### src/rtl/hud_update_scheduler.sv
// Purpose: owns the HUD field registers and applies buffered SET/INC/DEC ops with saturation and flash strobes.
// Latency: a request is applied two edges after it is posted when uncontended, at most N_CH+1 edges under full load.
// Backpressure: one op buffered per channel (busy); a request on a busy channel is dropped and flagged in overflow.
module hud_update_scheduler #(
    parameter int              N_CH         = 7,
    parameter logic [7:0]      MAX_VAL      = 8'd99,
    parameter logic [8*N_CH-1:0] INIT_VALS  = {8'd1, 8'd0, 8'd1, 8'd3, 8'd1, 8'd3, 8'd99},
    parameter logic [7:0]      FLASH_FRAMES = 8'd30
) (
    input  logic                clk,
    input  logic                reset,
    input  logic                startOfFrame,
    input  logic [N_CH-1:0]     req,
    input  logic [2*N_CH-1:0]   op,
    input  logic [8*N_CH-1:0]   data,
    output logic [N_CH-1:0]     busy,
    output logic [N_CH-1:0]     ack,
    output logic [N_CH-1:0]     overflow,
    input  logic                clrOverflow,
    output logic [8*N_CH-1:0]   values,
    output logic [N_CH-1:0]     flash
);

    localparam int PW = (N_CH > 1) ? $clog2(N_CH) : 1;

    localparam logic [1:0] OP_SET = 2'd0;
    localparam logic [1:0] OP_INC = 2'd1;
    localparam logic [1:0] OP_DEC = 2'd2;

    logic [7:0]      val_q   [N_CH];
    logic [1:0]      op_q    [N_CH];
    logic [7:0]      dat_q   [N_CH];
    logic [7:0]      cnt_q   [N_CH];
    logic [7:0]      cnt_nxt [N_CH];
    logic [N_CH-1:0] pend_q;
    logic [PW-1:0]   ptr_q;

    logic            gnt_vld;
    logic [PW-1:0]   gnt_idx;
    logic [N_CH-1:0] gnt_oh;
    logic [PW:0]     scan;
    logic [N_CH-1:0] drop;
    logic [N_CH-1:0] take;
    logic [7:0]      old_val;
    logic [7:0]      new_val;
    logic [8:0]      sum9;

    // A request on an already-pending channel is lost, regardless of whether that channel is granted now.
    assign drop = req & pend_q;
    assign take = req & ~pend_q;
    assign busy = pend_q;

    // Round-robin scan starting at the pointer; first pending channel wins.
    always_comb begin
        gnt_vld = 1'b0;
        gnt_idx = '0;
        scan    = '0;
        for (int k = 0; k < N_CH; k++) begin
            scan = {1'b0, ptr_q} + (PW+1)'(k);
            if (scan >= (PW+1)'(N_CH)) begin
                scan = scan - (PW+1)'(N_CH);
            end
            if (!gnt_vld && pend_q[scan[PW-1:0]]) begin
                gnt_vld = 1'b1;
                gnt_idx = scan[PW-1:0];
            end
        end
        gnt_oh = gnt_vld ? (N_CH'(1) << gnt_idx) : '0;
    end

    // Saturating arithmetic for the granted channel, using a 9-bit sum so INC cannot wrap.
    always_comb begin
        old_val = val_q[gnt_idx];
        new_val = old_val;
        sum9    = '0;
        case (op_q[gnt_idx])
            OP_SET: new_val = (dat_q[gnt_idx] > MAX_VAL) ? MAX_VAL : dat_q[gnt_idx];
            OP_INC: begin
                sum9    = {1'b0, old_val} + {1'b0, dat_q[gnt_idx]};
                new_val = (sum9 > {1'b0, MAX_VAL}) ? MAX_VAL : sum9[7:0];
            end
            OP_DEC: new_val = (dat_q[gnt_idx] > old_val) ? 8'd0 : old_val - dat_q[gnt_idx];
            default: new_val = old_val;
        endcase
    end

    // Flash counter next state: a change reloads, otherwise each frame counts down to zero.
    always_comb begin
        for (int i = 0; i < N_CH; i++) begin
            cnt_nxt[i] = cnt_q[i];
            if (gnt_oh[i] && (new_val != old_val)) begin
                cnt_nxt[i] = FLASH_FRAMES;
            end else if (startOfFrame && (cnt_q[i] != 8'd0)) begin
                cnt_nxt[i] = cnt_q[i] - 8'd1;
            end
        end
    end

    // Per-channel operation buffer and pending flags.
    always_ff @(posedge clk) begin
        if (reset) begin
            pend_q <= '0;
        end else begin
            for (int i = 0; i < N_CH; i++) begin
                if (take[i]) begin
                    op_q[i]  <= op[2*i +: 2];
                    dat_q[i] <= data[8*i +: 8];
                end
            end
            pend_q <= (pend_q & ~gnt_oh) | take;
        end
    end

    // Apply the granted operation, pulse its ack and advance the round-robin pointer.
    always_ff @(posedge clk) begin
        if (reset) begin
            for (int i = 0; i < N_CH; i++) begin
                val_q[i] <= INIT_VALS[8*i +: 8];
            end
            ack   <= '0;
            ptr_q <= '0;
        end else begin
            ack <= gnt_oh;
            if (gnt_vld) begin
                val_q[gnt_idx] <= new_val;
                ptr_q <= (gnt_idx == PW'(N_CH-1)) ? '0 : gnt_idx + PW'(1);
            end
        end
    end

    // Flash counters and their registered nonzero strobes.
    always_ff @(posedge clk) begin
        if (reset) begin
            for (int i = 0; i < N_CH; i++) begin
                cnt_q[i] <= 8'd0;
            end
            flash <= '0;
        end else begin
            for (int i = 0; i < N_CH; i++) begin
                cnt_q[i] <= cnt_nxt[i];
                flash[i] <= (cnt_nxt[i] != 8'd0);
            end
        end
    end

    // Sticky drop flags; a new drop beats a simultaneous clear.
    always_ff @(posedge clk) begin
        if (reset) begin
            overflow <= '0;
        end else begin
            overflow <= (clrOverflow ? '0 : overflow) | drop;
        end
    end

    // Flatten the value registers onto the drawer bus.
    always_comb begin
        values = '0;
        for (int i = 0; i < N_CH; i++) begin
            values[8*i +: 8] = val_q[i];
        end
    end

endmodule

### config.mk
export PLATFORM = ihp-sg13g2
export DESIGN_NAME = hud_update_scheduler
export DESIGN_NICKNAME = d
export VERILOG_FILES = /design/src/rtl/hud_update_scheduler.sv
export SDC_FILE = /design/constraint.sdc
export NUM_CORES = 1
export LEC_CHECK = 0
export ABC_AREA = 1
export BUFFER_PORTS_ARGS = -buffer_cell sg13g2_buf_2
export CAP_MARGIN = 40
export CORE_MARGIN = 20
export CORE_UTILIZATION = 35
export CTS_BUF_LIST = sg13g2_buf_16
export CTS_CLUSTER_DIAMETER = 50
export DETAILED_ROUTE_END_ITERATION = 8
export PLACE_DENSITY = 0.49
export SETUP_SLACK_MARGIN = 0.2
export SLEW_MARGIN = 15
export SYNTH_ARGS = -nofsm -noshare
export SYNTH_HDL_FRONTEND = slang
export SYNTH_SLANG_ARGS = --single-unit
### constraint.sdc
create_clock -name clk -period 5 [get_ports clk]
set_clock_uncertainty 0.2 [all_clocks]
set_input_delay 0.25 -clock clk [delete_from_list [all_inputs] [get_ports clk]]
set_output_delay 0.25 -clock clk [all_outputs]
set_load 0.005 [all_outputs]
==> qor.yml, run 1 <==
clkTransAtPathRegs_ps: 20
io_pins: 165
fillers: 3606
crit_required_ps: 4940
synthDominantCellAreaShare_pct: 48.6
synth_cell_type_count: 37
start_util_pct: 35.9
cts_buffers: 48
cp_slowest_stage_delay_ps: 230
use_metal3_pct: 14.3
crit_type: "register to register"
drc_errors: 0
max_cap_viol_count: 0
clockRootBuffer: "buf_16"
reg2reg_depth: 48
via_per_inst: 5.51
totalNegativeSetupSlack_ps: 0
maxSlewHeadroom_pct: 78.3
rsz0062_at_grt: "false"
core_area_um2: 59800
clock-sinks: 213
antenna_found_initial: 0
vias: 10823
antenna_left: 0
clkLatencyLatePin_ps: 260
portBuffers: 164
synth-seq-cells: 213
dp_hpwl_um: 44000
totalWireLength_um: 55700
dieArea_um2: 82800
nets: 2022
ys_seq_area_share_pct: 48.6
gr-usage-metal4_pct: 0.0835
synth_cells: 1387
yosys-top-cells-area: "dfrbpq_1 (49%), nand2_1 (7.3%), mux2_1 (5.4%)"
htreeDepth: 3
cts_buffer_depth: 3
endpoint: "flash[6]"
crit_start: "ptr_q[2]"
dieWidth_um: 288
r2r-start: "ptr_q[2]"
cp.depth: 48
grt_start_max_net_pins: 9
first_iter_violations: 450
drive_gt1_share_pct: 18.2
ys_warn_count: 4
final_area_um2: 28700
die_h_um: 288
fmax_ghz: 0.227
top_usage_layer: "Metal2"
reg2reg_to: "flash[6]"
grt-ovfl-total: 0
worstMarginPinSlew_ps: 544
cp_slowest_cell: "dfrbpq_2"
grt_use_metal2_pct: 21.4
cpLargestDelayFamily: "simple AND/OR/NAND/NOR gates"
grt_pass1_vias: 11072
num_antenna_cells: 0
wl_per_cell_um: 28.4
syn_area_per_cell_um2: 15.5
yosysTopAreaCell: "dfrbpq_1"
r2r_setup_slack_ps: 600
cp.arrival_ps: 4340
critPathCaptureType: "register"
min_period_ps: 4400
path_buf_inv: 12
cts_tree: "built"
grt_pass1_wl_um: 82100
track_usage_pct: 8.78
setup_viol: 0
tap_cells: 0
crit_path_frequent_cell: "nand2_2"
synthesis.area_um2: 21500
drtPass1Iterations: 4
worst_hold_slack_ps: 92.8
status: "finished clean"
holdCritPathClass: "register to register"
syn_to_final_growth_pct: 33.6
slew_violations: 0
cp-start-kind: "register"
row_count: 64
hold_viol: 0
place_congestion: 0.546
placed_cell_area_um2: 24300
crit_fanout: 8
fanout_violations: 0
period_share_pct: 88.0
synthesized netlist by cell type:
cell type	n
nand2_1	217
dfrbpq_1	213
nor2_1	126
inv_1	121
o21ai_1	91
nand3_1	86
a21oi_1	77
mux2_1	64
nand2_2	59
a22oi_1	55
xnor2_1	37
buf_1	32
nor2b_1	30
nor3_1	27
nand2b_1	18
nand4_1	13
a221oi_1	12
buf_2	12
xor2_1	12
nor4_1	11
nor2_2	10
a21oi_2	9
and2_1	9
buf_8	9
buf_4	7
inv_2	7
a21o_1	5
nand3b_1	5
and3_1	2
and4_1	2
inv_4	2
nor2b_2	2
buf_16	1
inv_8	1
nand2b_2	1
nor3_2	1
tiehi	1
layout by cell type (no fill, tap or decap), types with 54 or more instances in the layout:
cell           netlist  final
nor2_1             126    123
mux2_1              64     64
dlygate4sd3_1        0     78
inv_1              121    129
buf_16               1     54
buf_1               32     86
buf_2               12    175
nand3_1             86     86
a21oi_1             77     76
nand2_1            217    215
a22oi_1             55     55
nand2_2             59     61
o21ai_1             91     91
tiehi                1    213
dfrbpq_1           213    210
area by class of cell:
type / instances / area, um2 / share of cell area, %
Timing Repair Buffer: 353 / 3760 / 13.1
Multi-Input combinational cell: 981 / 9620 / 33.5
Sequential cell: 213 / 10400 / 36.4
Inverter: 131 / 751 / 2.62
Clock buffer: 53 / 2400 / 8.38
Clock inverter: 22 / 183 / 0.639
Tie cell: 213 / 1550 / 5.39
layer usage:
layer	routed length (um)	part of all wire, %
Metal2	29400	53
Metal5	7	0.013
Metal4	1390	2.5
Metal3	25000	45
tightest hold or removal path: cells and delay by family (launching register included):
kind | cells | cell delay (ps)
flip-flops | 1 | 170
AND/OR/NAND/NOR | 2 | 90
cells by family after synthesis:
logic type             after synthesis  synth area share (%)
XOR/XNOR                            49                  3.31
other                                1                0.0338
buffers and inverters              192                  6.75
flip-flops                         213                  48.6
multiplexers                        64                  5.41
AO/OA/AOI/OAI                      249                  11.6
AND/OR/NAND/NOR                    619                  24.3
what timing repair did:
action	in CTS	in global routing
endpoints found under the hold margin	78	0
resized for setup	0	27
endpoints found under the setup margin	45	111
pin swaps	2	13
hold buffers	78	0
setup buffers	4	39
worst min path at each step:
stage | startpoint | to | slack [ps] | cells past startpoint
final | cnt_q[4][7] | cnt_q[4][7] | 90 | 2
after global routing | startOfFrame | cnt_q[2][0] | 100 | 3
after CTS | startOfFrame | cnt_q[2][0] | 80 | 3
after detailed placement | dat_q[3][2] | dat_q[3][2] | 90 | 2
after global placement | dat_q[1][2] | dat_q[1][2] | 90 | 2
after floorplan | cnt_q[4][7] | cnt_q[4][7] | 70 | 2
sequential cells by signal (all words and copies together), names as in the netlist:
signal    flops
ack           7
busy          7
cnt_q        56
dat_q        56
flash         7
op_q         14
overflow      7
ptr_q         3
val_q        56
through the flow:
stage	setup WS (ps)	utilization [%]	std cells
floorplan	1330	-	1599
global placement	91.0	40.7	1770
detailed placement	97.2	40.7	1770
CTS	243	47.3	1927
global route	173	48.0	1966
finish	602	48.0	1966
Power of run 1 is not shown: default switching activity piles up to over one toggle a cycle in this logic, so the estimate is an artifact.
==> run 2: changes to the inputs <==
--- a/config.mk
+++ b/config.mk
@@ -13,7 +13,7 @@
 export CTS_BUF_LIST = sg13g2_buf_16
 export CTS_CLUSTER_DIAMETER = 50
 export DETAILED_ROUTE_END_ITERATION = 8
-export PLACE_DENSITY = 0.49
+export PLACE_DENSITY = 0.51
 export SETUP_SLACK_MARGIN = 0.2
 export SLEW_MARGIN = 15
 export SYNTH_ARGS = -nofsm -noshare
==> constraint.sdc (replaced) <==
create_clock -name clk -period 3.77 [get_ports clk]
set_clock_uncertainty 0.2 [all_clocks]
set_input_delay 0.1885 -clock clk [delete_from_list [all_inputs] [get_ports clk]]
set_output_delay 0.1885 -clock clk [all_outputs]
set_load 0.005 [all_outputs]
==> run 2 against run 1 <==
Effect of this change: the flow now finishes with violations (setup timing); die area is the same; routed wire length rose by 4.8%; first-iteration DRC count increased by 23%; cell count is 14% higher; utilization rose by 4.8 points; critical path depth shrank 7; non-clock buffer count rose by 278; maximum frequency is 4.2% higher; register-to-register slack got worse by 1100 ps; flip-flop and latch count did not move; sequential share of layout area shrank 3.3 points; critical path type unchanged.
==> qor.yml, run 2 (synthesis results as in run 1) <==
num_antenna_cells: 0
postLayoutCoreUtil_pct: 52.7
antenna_found_initial: 0
dp_hpwl_um: 45400
cp_slowest_stage_delay_ps: 180
reg2reg_depth: 41
drtPass1Iterations: 5
htreeDepth: 3
first_iter_violations: 552
nets: 2298
worst_hold_slack_ps: 41.6
final_area_um2: 31500
clkTransAtPathRegs_ps: 20
place_congestion: 0.550
slew_violations: 0
grt_pass1_vias: 12280
critPathCaptureType: "register"
dieWidth_um: 288
grt_pass1_wl_um: 86400
totalWireLength_um: 58400
row_count: 64
fmax_ghz: 0.237
period_share_pct: 112
grt_start_max_net_pins: 9
cp.arrival_ps: 4160
portBuffers: 164
dieArea_um2: 82800
reg_top3: "cnt_q x56, dat_q x56, val_q x56"
dr_wl_metal3_um: 26300
placed_cell_area_um2: 26300
cp-start-kind: "register"
final_common_cell: "buf_1"
max_cap_viol_count: 0
die_h_um: 288
holdCritPathClass: "primary input to register"
antenna_left: 0
cts_buffer_depth: 3
layout_setup_ws_ps: -453
track_usage_pct: 9.14
worstHoldStart: "startOfFrame"
min_period_ps: 4220
layout_common_cells: "buf_1 (300), buf_2 (214), tiehi (213), dfrbpq_1 (211), nand2_1 (179)"
rsz0062_at_grt: "true"
wl_per_cell_um: 26.0
syn_to_final_growth_pct: 46.9
clockRootBuffer: "buf_16"
vias: 11828
via_per_inst: 5.27
status: "finished, violations left"
drive_gt1_share_pct: 23.2
start_util_pct: 35.9
r2r_setup_slack_ps: -450
crit_type: "register to register"
r2r-start: "ptr_q[1]"
worstMarginPinSlew_ps: 592
drc_errors: 0
cp_slowest_cell: "dfrbpq_1"
hold_viol: 0
crit_path_frequent_cell: "nand2_2"
wl_metal4_um: 1490
whs_path_depth: 3
violations: "setup timing"
cts_buffers: 46
core_area_um2: 59800
fanout_violations: 0
clock-sinks: 213
setup_viol: 96
grt-ovfl-total: 0
cts_tree: "built"
wirelength_metal2_um: 30600
min_to: "cnt_q[1][0]"
maxSlewHeadroom_pct: 76.4
crit_fanout: 8
post-place-ws_ps: -554
reg2reg_to: "val_q[2][4]"
clkLatencyLatePin_ps: 260
io_pins: 165
crit_required_ps: 3700
tap_cells: 0
[run 2: worst max-delay path by stage]
| stage | start | end | slack (ps) |
|---|---|---|---|
| 6_report | ptr_q[1] | val_q[2][4] | -450 |
| 3_5_place_dp | ptr_q[2] | flash[5] | -550 |
| 2_1_floorplan | ptr_q[2] | flash[6] | 130 |
| 3_3_place_gp | ptr_q[2] | flash[2] | -550 |
| 4_1_cts | ptr_q[1] | cnt_q[5][7] | -300 |
| 5_1_grt | ptr_q[1] | flash[5] | -780 |
[run 2: stage by stage]
step | setup TNS (ps) | instances
finish | -30080 | 2245
floorplan | 0 | 1599
detailed placement | -36550 | 1990
CTS | -20340 | 2214
global placement | -34600 | 1990
global route | -68890 | 2245
[run 2: layer usage]
metal / vias to the layer above / share of wire (%) / GRT usage (%)
Metal5: - / 0.010 / 0
Metal4: 2 / 2.6 / 0.162
Metal3: 223 / 45 / 15.1
Metal2: 5313 / 52 / 22.0
Metal1: 6290 / - / -
[run 2: what timing repair did]
| action | in CTS | in global routing |
|---|---|---|
| pin swaps | 54 | 38 |
| hold buffers | 78 | 0 |
| endpoints found under the hold margin | 83 | 0 |
| resized for setup | 76 | 73 |
| setup endpoints to repair | 119 | 119 |
| setup buffers | 70 | 31 |
[run 2: cell type report]
class,count,area [um2]
clock buffers,52,2360
clock inverters,24,194
fillers,3456,28300
repair buffers,631,6230
multi-input cells,981,10000
inverters,131,760
tie cells,213,1550
flip-flops and latches,213,10400
[run 2: worst max-delay path: cells and delay by family (launching register included)]
family,cells,cell delay (ps)
simple gates,20,1700
buf+inv,15,1300
compound gates,5,580
flops,1,180
xor+xnor,1,140
Power of run 2 is left out for the same reason.
